**src/rtl/ntt_pkg.sv**
```systemverilog
// Shared NTT constants and types (Kyber parameter set, Montgomery R = 2^16).
package ntt_pkg;

  localparam int unsigned DATA_WIDTH    = 12;
  localparam int unsigned Q             = 3329;
  localparam int unsigned MUL_STAGE_CNT = 3;

  // Montgomery radix bits and -Q^-1 mod 2^MONT_R_BITS
  localparam int unsigned MONT_R_BITS   = 16;
  localparam int unsigned MONT_QNEG_INV = 3327;

  typedef logic [DATA_WIDTH-1:0] coef_t;

  // n^-1 = 128^-1 = 3303 = 2^-7 mod Q; Montgomery form 2^-7 * 2^16 = 2^9
  localparam coef_t INTT_SCALE = coef_t'(512);

endpackage

```
**src/rtl/mo_mul.sv**
```systemverilog
// Pipelined Montgomery multiplier: p = a * b * R^-1 mod Q, fully reduced to [0, Q).
// Three register stages, matching MUL_STAGE_CNT.
module mo_mul
  import ntt_pkg::*;
(
  input  logic  clk,
  input  logic  rst,
  input  coef_t a,
  input  coef_t b,
  output coef_t p
);

  localparam int unsigned ProdW = 2 * DATA_WIDTH;
  localparam int unsigned RB    = MONT_R_BITS;
  // t < Q^2 < 2^(RB+DATA_WIDTH), m*Q < 2^(RB+DATA_WIDTH); one extra bit for the sum
  localparam int unsigned SumW  = RB + DATA_WIDTH + 1;
  localparam int unsigned UW    = SumW - RB;

  logic [ProdW-1:0] prod_q, t_q;
  logic [RB-1:0]    m_d, m_q;
  logic [SumW-1:0]  sum;
  logic [UW-1:0]    u, u_red;
  coef_t            p_q;

  // Reduction arithmetic between the pipeline registers
  always_comb begin
    m_d   = prod_q[RB-1:0] * RB'(MONT_QNEG_INV);
    sum   = SumW'(t_q) + SumW'(m_q) * SumW'(Q);
    u     = UW'(sum >> RB);
    u_red = (u >= UW'(Q)) ? u - UW'(Q) : u;
  end

  // Stage 1 product, stage 2 quotient, stage 3 reduced result
  always_ff @(posedge clk or negedge rst) begin
    if (!rst) begin
      prod_q <= '0;
      t_q    <= '0;
      m_q    <= '0;
      p_q    <= '0;
    end else begin
      prod_q <= ProdW'(a) * ProdW'(b);
      t_q    <= prod_q;
      m_q    <= m_d;
      p_q    <= coef_t'(u_red);
    end
  end

  assign p = p_q;

endmodule

```
**src/rtl/pair_fifo.sv**
```systemverilog
// Synchronous FIFO with extra-MSB pointers; a write while full is accepted only
// when a read happens in the same cycle.
module pair_fifo #(
  parameter int unsigned WIDTH = 24,
  parameter int unsigned DEPTH = 16
) (
  input  logic             clk,
  input  logic             rst,
  input  logic             wr,
  input  logic [WIDTH-1:0] wdata,
  input  logic             rd,
  output logic [WIDTH-1:0] rdata,
  output logic             full,
  output logic             empty
);

  localparam int unsigned AW = $clog2(DEPTH);

  logic [WIDTH-1:0] mem_q [DEPTH];
  logic [AW:0]      wr_ptr_q, rd_ptr_q;
  logic             do_wr, do_rd;

  // Status flags and accepted-operation strobes
  always_comb begin
    empty = (wr_ptr_q == rd_ptr_q);
    full  = (wr_ptr_q[AW] != rd_ptr_q[AW]) && (wr_ptr_q[AW-1:0] == rd_ptr_q[AW-1:0]);
    do_rd = rd && !empty;
    do_wr = wr && (!full || do_rd);
    rdata = mem_q[rd_ptr_q[AW-1:0]];
  end

  // Pointer update
  always_ff @(posedge clk or negedge rst) begin
    if (!rst) begin
      wr_ptr_q <= '0;
      rd_ptr_q <= '0;
    end else begin
      if (do_wr) wr_ptr_q <= wr_ptr_q + (AW+1)'(1);
      if (do_rd) rd_ptr_q <= rd_ptr_q + (AW+1)'(1);
    end
  end

  // Storage; contents are don't-care while empty, so no reset
  always_ff @(posedge clk) begin
    if (do_wr) mem_q[wr_ptr_q[AW-1:0]] <= wdata;
  end

endmodule

```
**src/rtl/intt_scale_out.sv**
```systemverilog
// INTT output stage: scales both lanes by n^-1, buffers pairs and serialises them
// into a single-lane valid/ready stream with coefficient index and last flag.
module intt_scale_out
  import ntt_pkg::*;
#(
  parameter int unsigned N_COEF      = 256,
  parameter int unsigned FIFO_DEPTH  = 16,
  parameter coef_t       SCALE_CONST = INTT_SCALE
) (
  input  logic                      clk,
  input  logic                      rst,
  input  logic                      in_en,
  input  logic [2*DATA_WIDTH-1:0]   in,
  output logic                      out_valid,
  input  logic                      out_ready,
  output logic [DATA_WIDTH-1:0]     out_data,
  output logic [$clog2(N_COEF)-1:0] out_idx,
  output logic                      out_last,
  output logic                      ovf,
  output logic                      busy
);

  localparam int unsigned W    = DATA_WIDTH;
  localparam int unsigned IdxW = $clog2(N_COEF);

  coef_t                prod0, prod1;
  logic [MUL_STAGE_CNT-1:0] en_sr_q;
  logic                 wr;
  logic [2*W-1:0]       head;
  logic                 full, empty;
  logic                 fire, pop;
  logic                 sel_q, sel_d;
  logic [IdxW-1:0]      idx_q, idx_d;
  logic                 ovf_q, ovf_d;

  mo_mul u_mul0 (
    .clk (clk),
    .rst (rst),
    .a   (SCALE_CONST),
    .b   (in[W-1:0]),
    .p   (prod0)
  );

  mo_mul u_mul1 (
    .clk (clk),
    .rst (rst),
    .a   (SCALE_CONST),
    .b   (in[2*W-1:W]),
    .p   (prod1)
  );

  // Enable delay line, aligned with the multiplier outputs
  always_ff @(posedge clk or negedge rst) begin
    if (!rst) en_sr_q <= '0;
    else      en_sr_q <= {en_sr_q[MUL_STAGE_CNT-2:0], in_en};
  end

  assign wr = en_sr_q[MUL_STAGE_CNT-1];

  pair_fifo #(
    .WIDTH (2 * W),
    .DEPTH (FIFO_DEPTH)
  ) u_fifo (
    .clk   (clk),
    .rst   (rst),
    .wr    (wr),
    .wdata ({prod1, prod0}),
    .rd    (pop),
    .rdata (head),
    .full  (full),
    .empty (empty)
  );

  // Handshake decode and lane/index/overflow next state
  always_comb begin
    fire  = !empty && out_ready;
    pop   = fire && sel_q;
    sel_d = sel_q;
    idx_d = idx_q;
    ovf_d = ovf_q;
    if (fire) begin
      sel_d = !sel_q;
      idx_d = (idx_q == IdxW'(N_COEF - 1)) ? '0 : idx_q + IdxW'(1);
    end
    // a pair landing on a full buffer is lost unless the head leaves this cycle
    if (wr && full && !pop) ovf_d = 1'b1;
  end

  // Lane select, index counter and sticky overflow
  always_ff @(posedge clk or negedge rst) begin
    if (!rst) begin
      sel_q <= 1'b0;
      idx_q <= '0;
      ovf_q <= 1'b0;
    end else begin
      sel_q <= sel_d;
      idx_q <= idx_d;
      ovf_q <= ovf_d;
    end
  end

  // Output view of the head entry; data forced to 0 while empty
  always_comb begin
    out_valid = !empty;
    out_data  = empty ? '0 : (sel_q ? head[2*W-1:W] : head[W-1:0]);
    out_idx   = idx_q;
    out_last  = !empty && (idx_q == IdxW'(N_COEF - 1));
    ovf       = ovf_q;
    busy      = (|en_sr_q) || !empty;
  end

endmodule

```
**config.mk**
```make
export PLATFORM = asap7
export DESIGN_NAME = intt_scale_out
export DESIGN_NICKNAME = d
export VERILOG_FILES = /design/src/rtl/ntt_pkg.sv /design/src/rtl/mo_mul.sv /design/src/rtl/pair_fifo.sv /design/src/rtl/intt_scale_out.sv
export SDC_FILE = /design/constraint.sdc
export NUM_CORES = 1
export LEC_CHECK = 0
export BUFFER_PORTS_ARGS = -buffer_cell BUFx2_ASAP7_75t_R
export CAP_MARGIN = 20
export CORE_ASPECT_RATIO = 0.6
export CORE_MARGIN = 0.5
export CORE_UTILIZATION = 65
export CORNER = BC
export DETAILED_ROUTE_END_ITERATION = 10
export GPL_TIMING_DRIVEN = 1
export HOLD_SLACK_MARGIN = 6.0
export PLACE_DENSITY_LB_ADDON = 0.1
export SLEW_MARGIN = 20
export SYNTH_ARGS = -nofsm -noshare
export SYNTH_HDL_FRONTEND = slang
export SYNTH_SLANG_ARGS = --single-unit
```
**constraint.sdc**
```tcl
# times in ps, capacitances in fF
create_clock -name clk -period 1020 [get_ports clk]
set_clock_uncertainty 20 [all_clocks]
set_input_delay 51 -clock clk [delete_from_list [all_inputs] [get_ports clk]]
set_output_delay 51 -clock clk [all_outputs]
set_load 2 [all_outputs]
```
**asap7_excerpts/config.mk**
```make
# From asap7/config.mk (excerpt)
# The design's config.mk overrides what is set with ?=.
export DONT_USE_CELLS          = *x1p*_ASAP7* *xp*_ASAP7*
export DONT_USE_CELLS          += SDF* ICG*
export MIN_ROUTING_LAYER       ?= M2
export MIN_CLK_ROUTING_LAYER   ?= M4
export MAX_ROUTING_LAYER       ?= M7
```
**asap7_excerpts/tech.lef**
```lef
# From asap7/lef/asap7_tech_1x_201209.lef (excerpt)
LAYER M2
  TYPE ROUTING ;
  DIRECTION HORIZONTAL ;
  WIDTH 0.018 ;
  PITCH 0.045 0.036 ;
END M2
LAYER M3
  TYPE ROUTING ;
  DIRECTION VERTICAL ;
  PITCH 0.036 ;
  WIDTH 0.018 ;
END M3
LAYER M4
  TYPE ROUTING ;
  DIRECTION HORIZONTAL ;
  PITCH 0.048 ;
  WIDTH 0.024 ;
END M4
LAYER M5
  TYPE ROUTING ;
  DIRECTION VERTICAL ;
  PITCH 0.048 ;
  WIDTH 0.024 ;
END M5
LAYER M6
  TYPE ROUTING ;
  DIRECTION HORIZONTAL ;
  PITCH 0.064 ;
  WIDTH 0.032 ;
END M6
LAYER M7
  TYPE ROUTING ;
  DIRECTION VERTICAL ;
  PITCH 0.064 ;
  WIDTH 0.032 ;
  TYPE ROUTING ;
  DIRECTION VERTICAL ;
END M7
# From asap7/lef/asap7sc7p5t_28_R_1x_220121a.lef (excerpt)
SITE asap7sc7p5t
  CLASS CORE ;
  SIZE 0.054 BY 0.270 ;
END asap7sc7p5t
```
**asap7_excerpts/setRC.tcl**
```tcl
# From asap7/setRC.tcl (excerpt)
# kohm/um and fF/um, for estimates until the routed wires are extracted.
set_layer_rc -layer M2 -resistance 4.62311E-02 -capacitance 1.84542E-01
set_layer_rc -layer M3 -resistance 3.63251E-02 -capacitance 1.53955E-01
set_layer_rc -layer M4 -resistance 2.03083E-02 -capacitance 1.89434E-01
set_layer_rc -layer M5 -resistance 1.93005E-02 -capacitance 1.71593E-01
set_layer_rc -layer M6 -resistance 1.18619E-02 -capacitance 1.76146E-01
set_layer_rc -layer M7 -resistance 1.25311E-02 -capacitance 1.47030E-01
set_wire_rc -signal -resistance 3.23151E-02 -capacitance 1.73323E-01
set_wire_rc -clock -resistance 5.13971E-02 -capacitance 1.44549E-01
```
**asap7_excerpts/cells.lib**
```liberty
/* An excerpt, not the whole library; the values are those that the flow read. Cells: for some kinds
   of gate, the type with the most instances after synthesis. Some cells of the worst setup path
   after layout are included. Some of that path's arcs have their delay table, in full. Further
   tables are examples, with their first few index points only. Units and nominal conditions, the
   same in each file, are given once. Everything else is left out. */
/* asap7/lib/NLDM/asap7sc7p5t_INVBUF_RVT_FF_nldm_220122.lib.gz */
library (asap7sc7p5t_INVBUF_RVT_FF_nldm_211120) {
  delay_model : table_lookup;
  capacitive_load_unit (1,ff);
  leakage_power_unit : "1pW";
  time_unit : "1ps";
  voltage_unit : "1V";
  nom_temperature : 0;
  nom_voltage : 0.77;
  operating_conditions (PVT_0P77V_0C) {
    process : 1;
    temperature : 0;
    voltage : 0.77;
  }
  lu_table_template (delay_template_7x7_x1) {
    variable_1 : input_net_transition;
    variable_2 : total_output_net_capacitance;
  }
  cell (BUFx3_ASAP7_75t_R) {
    area : 0.08748;
    pin (Y) {
      direction : output;
      function : "A";
      max_capacitance : 92.16;
      timing () {
        related_pin : "A";
        timing_sense : positive_unate;
        timing_type : combinational;
        cell_fall (delay_template_7x7_x1) {
          index_1 ("5, 10, 20, 40, 80, 160, 320");
          index_2 ("1.44, 2.88, 5.76, 11.52, 23.04, 46.08, 92.16");
          values ( \
            "12.1753, 13.7857, 16.5021, 21.2998, 30.376, 48.2728, 83.9723", \
            "13.7892, 15.4008, 18.1104, 22.91, 31.9999, 49.9048, 85.5989", \
            "16.8735, 18.4813, 21.196, 26.0084, 35.091, 52.977, 88.6855", \
            "21.4569, 23.1935, 26.0286, 30.9357, 40.0614, 57.9568, 93.6266", \
            "27.9178, 29.7985, 32.795, 37.8172, 47.0131, 64.9496, 100.498", \
            "36.7644, 38.8452, 42.1467, 47.4446, 56.6964, 74.5096, 110.114", \
            "49.6091, 51.953, 55.6697, 61.3955, 71.0156, 88.8578, 124.479" \
          );
        }
      }
    }
    pin (A) {
      direction : input;
      capacitance : 0.693513;
    }
  }
  cell (INVx1_ASAP7_75t_R) {
    area : 0.04374;
    leakage_power () {
      value : 32.6162;
    }
    pin (Y) {
      direction : output;
      function : "!A";
      max_capacitance : 46.08;
    }
    pin (A) {
      direction : input;
      capacitance : 0.683716;
    }
  }
}
/* asap7/lib/NLDM/asap7sc7p5t_SIMPLE_RVT_FF_nldm_211120.lib.gz */
library (asap7sc7p5t_SIMPLE_RVT_FF_nldm_250407) {
  cell (NAND2x1_ASAP7_75t_R) {
    area : 0.08748;
    cell_leakage_power : 73.0228;
    leakage_power () {
      value : 73.0228;
    }
    pin (Y) {
      direction : output;
      function : "(!A) + (!B)";
      max_capacitance : 46.08;
    }
    pin (A) {
      direction : input;
      capacitance : 1.07898;
    }
    pin (B) {
      direction : input;
      capacitance : 1.08055;
    }
  }
}
/* asap7/lib/NLDM/asap7sc7p5t_SEQ_RVT_FF_nldm_220123.lib */
library (asap7sc7p5t_SEQ_RVT_FF_nldm_220123) {
  lu_table_template (delay_template_7x7) {
    variable_1 : input_net_transition;
    variable_2 : total_output_net_capacitance;
  }
  power_lut_template (passive_power_template_7x1) {
    variable_1 : input_transition_time;
  }
  cell (DFFASRHQNx1_ASAP7_75t_R) {
    area : 0.37908;
    pin (QN) {
      direction : output;
      function : "IQN";
      max_capacitance : 46.08;
      timing () {
        related_pin : "CLK";
        timing_sense : non_unate;
        timing_type : rising_edge;
        cell_fall (delay_template_7x7) {
          index_1 ("5, 10, 20, 40, 80, 160, 320");
          index_2 ("0.72, 1.44, 2.88, 5.76, 11.52, 23.04, 46.08");
          values ( \
            "36.5224, 40.4407, 46.7566, 56.3899, 71.9257, 99.6584, 153.253", \
            "38.0546, 41.9779, 48.2945, 57.9249, 73.4601, 101.169, 154.744", \
            "40.8568, 44.7739, 51.0991, 60.73, 76.2625, 103.966, 157.508", \
            "45.0069, 48.9207, 55.2367, 64.8754, 80.4174, 108.155, 161.747", \
            "50.5199, 54.4289, 60.7485, 70.3828, 85.9414, 113.695, 167.257", \
            "57.7569, 61.6462, 67.9493, 77.5765, 93.1119, 120.851, 174.49", \
            "66.8251, 70.6945, 76.9778, 86.5942, 102.135, 129.85, 183.41" \
          );
        }
      }
    }
    pin (CLK) {
      direction : input;
      capacitance : 0.503152;
    }
    pin (D) {
      direction : input;
      capacitance : 0.623429;
    }
    pin (RESETN) {
      direction : input;
      capacitance : 0.802909;
    }
    pin (SETN) {
      direction : input;
      capacitance : 1.16446;
    }
    ff (IQN,IQNN) {
      clear : "!SETN";
      clocked_on : "CLK";
      next_state : "!D";
      preset : "!RESETN";
    }
  }
  cell (DFFHQNx1_ASAP7_75t_R) {
    area : 0.2916;
    leakage_power () {
      value : 150.698;
    }
    pin (QN) {
      direction : output;
      function : "IQN";
      max_capacitance : 46.08;
    }
    pin (CLK) {
      direction : input;
      capacitance : 0.52201;
      internal_power () {
        when : "(!D * !QN)";
        fall_power (passive_power_template_7x1) {
          index_1 ("5, 10");
          values ( \
            "0.729938, 0.724046" \
          );
        }
      }
    }
    pin (D) {
      direction : input;
      capacitance : 0.62135;
    }
    ff (IQN,IQNN) {
      clocked_on : "CLK";
      next_state : "!D";
    }
  }
}
```
# [Use of the excerpt's cells after synthesis]
[synth_cells_by_type] cell_type="DFFHQNx1" n=384 total_area_um2=111.974
[synth_cells_by_type] cell_type="NAND2x1" n=378 total_area_um2=33.067
[synth_cells_by_type] cell_type="INVx1" n=286 total_area_um2=12.510
[synth_cells_by_type] cell_type="DFFASRHQNx1" n=107 total_area_um2=40.562
[synth_cells_by_type] cell_type="BUFx3" n=8 total_area_um2=0.700
[synth_cells_by_type] cell_type="other types (38)" n=1695 total_area_um2=174.348
[synth_cells_by_type] cell_type="total" n=2858 total_area_um2=373.161

# [Cell delays on the worst setup path of the routed design]
# Extracted parasitics: loads include the wires, and delays are computed at the effective capacitance, not at the whole load.
[layout_path_start] kind="register to output" launch_clock_arrival_ps=75.0
[layout_arcs] cell_type="DFFASRHQNx1" arc="CLK->QN" edge_in_out="rise->fall" input_wire_delay_ps=0.0 input_slew_ps=15.1 load_cap_fF=2.35 cell_delay_ps=47.3 t_out_ps=122.3
[layout_arcs] cell_type="BUFx6f" arc="A->Y" edge_in_out="fall->fall" input_wire_delay_ps=0.2 input_slew_ps=24.5 load_cap_fF=112.52 cell_delay_ps=41.3 t_out_ps=163.8
[layout_arcs] cell_type="BUFx6f" arc="A->Y" edge_in_out="fall->fall" input_wire_delay_ps=37.3 input_slew_ps=157.3 load_cap_fF=107.51 cell_delay_ps=52.0 t_out_ps=253.0
[layout_arcs] cell_type="BUFx3" arc="A->Y" edge_in_out="fall->fall" input_wire_delay_ps=34.5 input_slew_ps=153.8 load_cap_fF=58.52 cell_delay_ps=72.6 t_out_ps=360.2
[layout_arcs] cell_type="OA211x2" arc="A2->Y" edge_in_out="fall->fall" input_wire_delay_ps=17.8 input_slew_ps=125.5 load_cap_fF=0.73 cell_delay_ps=46.1 t_out_ps=424.1
[layout_arcs] cell_type="OR3x1" arc="C->Y" edge_in_out="fall->fall" input_wire_delay_ps=0.0 input_slew_ps=13.6 load_cap_fF=0.73 cell_delay_ps=21.3 t_out_ps=445.4
[layout_arcs] cell_type="AND3x1" arc="C->Y" edge_in_out="fall->fall" input_wire_delay_ps=0.1 input_slew_ps=11.0 load_cap_fF=0.81 cell_delay_ps=13.6 t_out_ps=459.1
[layout_arcs] cell_type="OR3x1" arc="B->Y" edge_in_out="fall->fall" input_wire_delay_ps=0.1 input_slew_ps=10.1 load_cap_fF=0.61 cell_delay_ps=19.9 t_out_ps=479.0
[layout_arcs] cell_type="OA211x2" arc="B->Y" edge_in_out="fall->fall" input_wire_delay_ps=0.1 input_slew_ps=10.4 load_cap_fF=2.45 cell_delay_ps=29.1 t_out_ps=508.2
[layout_arcs] cell_type="BUFx2" arc="A->Y" edge_in_out="fall->fall" input_wire_delay_ps=0.7 input_slew_ps=16.0 load_cap_fF=2.24 cell_delay_ps=18.0 t_out_ps=526.9
[layout_path_end] t_arrival_ps=527.2 required_ps=949.0 slack_ps=421.8

==> flow_metrics.py <==
metrics = {
    "timing": {
        "fin_crit_sh_pct": 58.64,
        "final_max_slew_viol_count": 0,
        "rsz0062_at_grt": "false",
        "setup_violations": 0,
        "worst-slew-pin-transition_ps": 305.5,
        "period_needed_ps": 598.2,
        "timing.slew.headroom_pct": 4.529,
        "fmax_mhz": 1672,
        "final.setup.tns_ps": 0,
        "hold_viol_final": 0,
    },
    "routing": {
        "drc": 0,
        "drtPass1Iterations": 4,
        "initialDrtViolationCount": 680,
        "avgViaCountPerCell": 8.322,
        "post_drt_wl_per_cell_um": 2.581,
        "antenna_left": 0,
        "wl_um": 8129,
        "vias": 26214,
    },
    "global_route": {
        "grt_pass1_wl_um": 12380,
        "grt_overflow_total": 0,
        "grt_util_all_layers_pct": 15.40,
        "grt_pass1_vias": 23062,
        "grt_max_degree": 114,
    },
    "floorplan": {
        "initial_core_util_pct": 65.80,
        "core_area_um2": 567.1,
        "ios": 52,
        "die_w_um": 31.93,
        "dieArea_um2": 624.6,
        "num_rows": 68,
        "die_y_um": 19.56,
    },
    "pwr": {
        "p_int_w": 0.002547,
        "pwr-share-seq_pct": 39.5,
        "p_per_area_nw_per_um2": 10330,
        "leakagePower_nw": 238.8,
        "power.switching_w": 0.001500,
        "peakVddDrop_mv": 3.642,
        "p_clk_share_pct": 12.8,
        "power_frac_comb_pct": 47.6,
        "switching_share_pct": 37.07,
    },
    "hold_path": {
        "hold_depth": 1,
        "hold_path_startpoint": "en_sr_q[1]",
        "hold_path.class": "register to register",
        "holdPathEnd": "en_sr_q[2]",
    },
    "layout": {
        "drive_above_1_share_pct": 32.73,
        "nets": 2999,
        "final_area_um2": 392.0,
        "layout_commonest_cell": "DFFHQNx1",
        "areaGrowthSynthToFinish_pct": 5.040,
        "final_cell_mix": "DFFHQNx1, NAND2x1, INVx1, AOI21x1, OA211x2",
        "fin_util_pct": 69.12,
        "n_antenna_cell": 0,
    },
    "clocking": {
        "cts.sink_count": 491,
        "ctsResizeCount": 0,
        "root_buffer": "BUFx8",
        "cts_tree": "done",
        "clk_latency_ps": 78,
        "cts_buffers": 24,
        "postCtsSetupBuffers": 0,
        "ctsLongestPathBuffers": 3,
        "clk_pin_slew_ps": 25,
        "cts_htree_levels": 1,
    },
    "yosys": {
        "postSynthCellCount": 2858,
        "seq_area_frac_synth_pct": 40.88,
        "synth_top_flop_cell": "DFFHQNx1",
        "syn_area_um2": 373.2,
        "async_flop_share_pct": 21.79,
        "synth_cell_type_count": 43,
        "ys_ff_latch": 491,
        "yosys_warnings": 1,
        "synth.avg_cell_area_um2": 0.1306,
    },
    "critical_path": {
        "arrival_ps": 527,
        "reg2reg_depth": 16,
        "worstSetupEndpointType": "output port",
        "r2r_slack_ps": 441,
        "cp_max_fo": 113,
        "worst_r2r_startpoint": "u_mul0.m_q[11]",
        "critPathKind": "register to output port",
        "crit_required_ps": 949,
        "r2r-end": "u_mul0.p[0]",
        "critPathLaunchType": "register",
    },
    "outcome": {
        "outcome": "finished clean",
    },
    "place": {
        "place_congestion": 0.5634,
        "hpwlAfterDp_um": 4754,
        "place.port_buffers": 51,
        "placed_area_um2": 372.3,
    },
    "job": {
        "maxCapViolations": 0,
    },
}
-- layout make-up --
cell class / instances / area [µm²]
flip-flops and latches: 491 / 152.5
fillers: 2767 / 175.1
multi-input cells: 1836 / 189.9
repair buffers: 212 / 17.06
well taps: 171 / 4.986
tie cells: 107 / 4.680
clock inverters: 10 / 0.8602
clock buffers: 34 / 9.244
inverters: 289 / 12.70
-- worst max-delay path by stage --
stage	slack, ps	start	to
floorplan	565	u_mul0.m_q[11]	u_mul0.p[0]
global route	418	u_fifo.rd_ptr_q[0]	out_data[3]
finish	422	u_fifo.rd_ptr_q[0]	out_data[3]
detailed placement	453	u_mul0.m_q[11]	u_mul0.p[0]
CTS	451	u_mul0.m_q[11]	u_mul0.p[0]
global placement	468	u_mul0.m_q[11]	u_mul0.p[0]
-- kinds of logic (layout without fill, tap and decap cells) --
| kind of cell | count (synthesis) | in the layout | share of synthesized area [%] |
|---|---|---|---|
| compound gates | 778 | 778 | 23.43 |
| xor+xnor | 97 | 97 | 4.208 |
| fa+ha+maj | 23 | 23 | 1.004 |
| buf+inv | 530 | 545 | 8.221 |
| flops | 491 | 491 | 40.88 |
| other cells | 1 | 107 | 0.01172 |
| simple gates | 938 | 938 | 22.25 |
-- worst max-delay path: stages (launching register included) --
cell	delay [ps]
DFFASRHQNx1	47
BUFx6f	41
BUFx6f	52
BUFx3	73
OA211x2	46
OR3x1	21
AND3x1	14
OR3x1	20
OA211x2	29
BUFx2	18
-- cell usage after synthesis (all sizes together) (5+ instances only) --
master | n | area (µm²)
AO21 | 70 | 6.124
XOR2 | 23 | 3.689
AND2 | 170 | 14.87
XNOR2 | 74 | 12.01
BUF | 241 | 17.99
DFFASRHQN | 107 | 40.56
OR4 | 11 | 1.137
AND3 | 159 | 13.91
AND4 | 12 | 1.225
OAI21 | 14 | 1.633
MAJ | 13 | 1.706
OR2 | 21 | 1.837
OA211 | 212 | 24.73
OR3 | 147 | 12.86
OR5 | 6 | 0.6998
DFFHQN | 384 | 112.0
INV | 289 | 12.68
AO221 | 12 | 1.750
AO32 | 5 | 0.5832
NOR2 | 26 | 2.274
FA | 10 | 2.041
NAND2 | 378 | 33.07
AOI21 | 239 | 27.88
OA21 | 201 | 20.51
-- metrics by stage --
step	cells	hold WS, ps	worst slack, ps	power, W
after floorplan	2964	10.83	565.4	0.003280
after global placement	2969	11.21	467.5	0.003478
after detailed placement	2975	11.38	452.6	0.003504
after CTS	3150	6.717	450.9	0.004015
after global routing	3150	9.451	417.6	0.004147
final	3150	8.360	421.8	0.004048
-- sequential cells by signal (all words and copies together), names as in the netlist, 3 cells and up --
register / flops
u_fifo.mem_q: 384
u_mul0.p: 12
u_mul0.prod_q: 12
u_mul0.t_q: 12
u_mul1.p: 12
u_mul1.prod_q: 12
u_mul1.t_q: 12
out_idx: 8
u_mul0.m_q: 6
u_mul1.m_q: 6
u_fifo.rd_ptr_q: 5
u_fifo.wr_ptr_q: 5
en_sr_q: 3
-- per-layer routing --
metal / GRT usage (%) / up-vias / routed length (µm)
M1: - / 9579 / -
M2: 41.32 / 14506 / 3074
M3: 29.79 / 2020 / 3770
M4: 2.963 / 109 / 1179
M5: 1.298 / 0 / 106
M6: 0 / 0 / 0
M7: 0 / - / 0
-- power by group through the flow --
stage | Combinational (W) | Sequential (W) | Clock [W]
after floorplan | 0.00180 | 0.00148 | 0
after global placement | 0.00186 | 0.00162 | 0
after detailed placement | 0.00188 | 0.00163 | 0
after CTS | 0.00190 | 0.00160 | 0.000519
after global routing | 0.00199 | 0.00162 | 0.000538
final | 0.00193 | 0.00160 | 0.000520
-- timing repair --
item | in CTS | in global routing
hold endpoints to repair | 72 | 0
hold buffers | 131 | 0
setup endpoints to repair | 0 | 0
(Power assumes the default switching activity.)
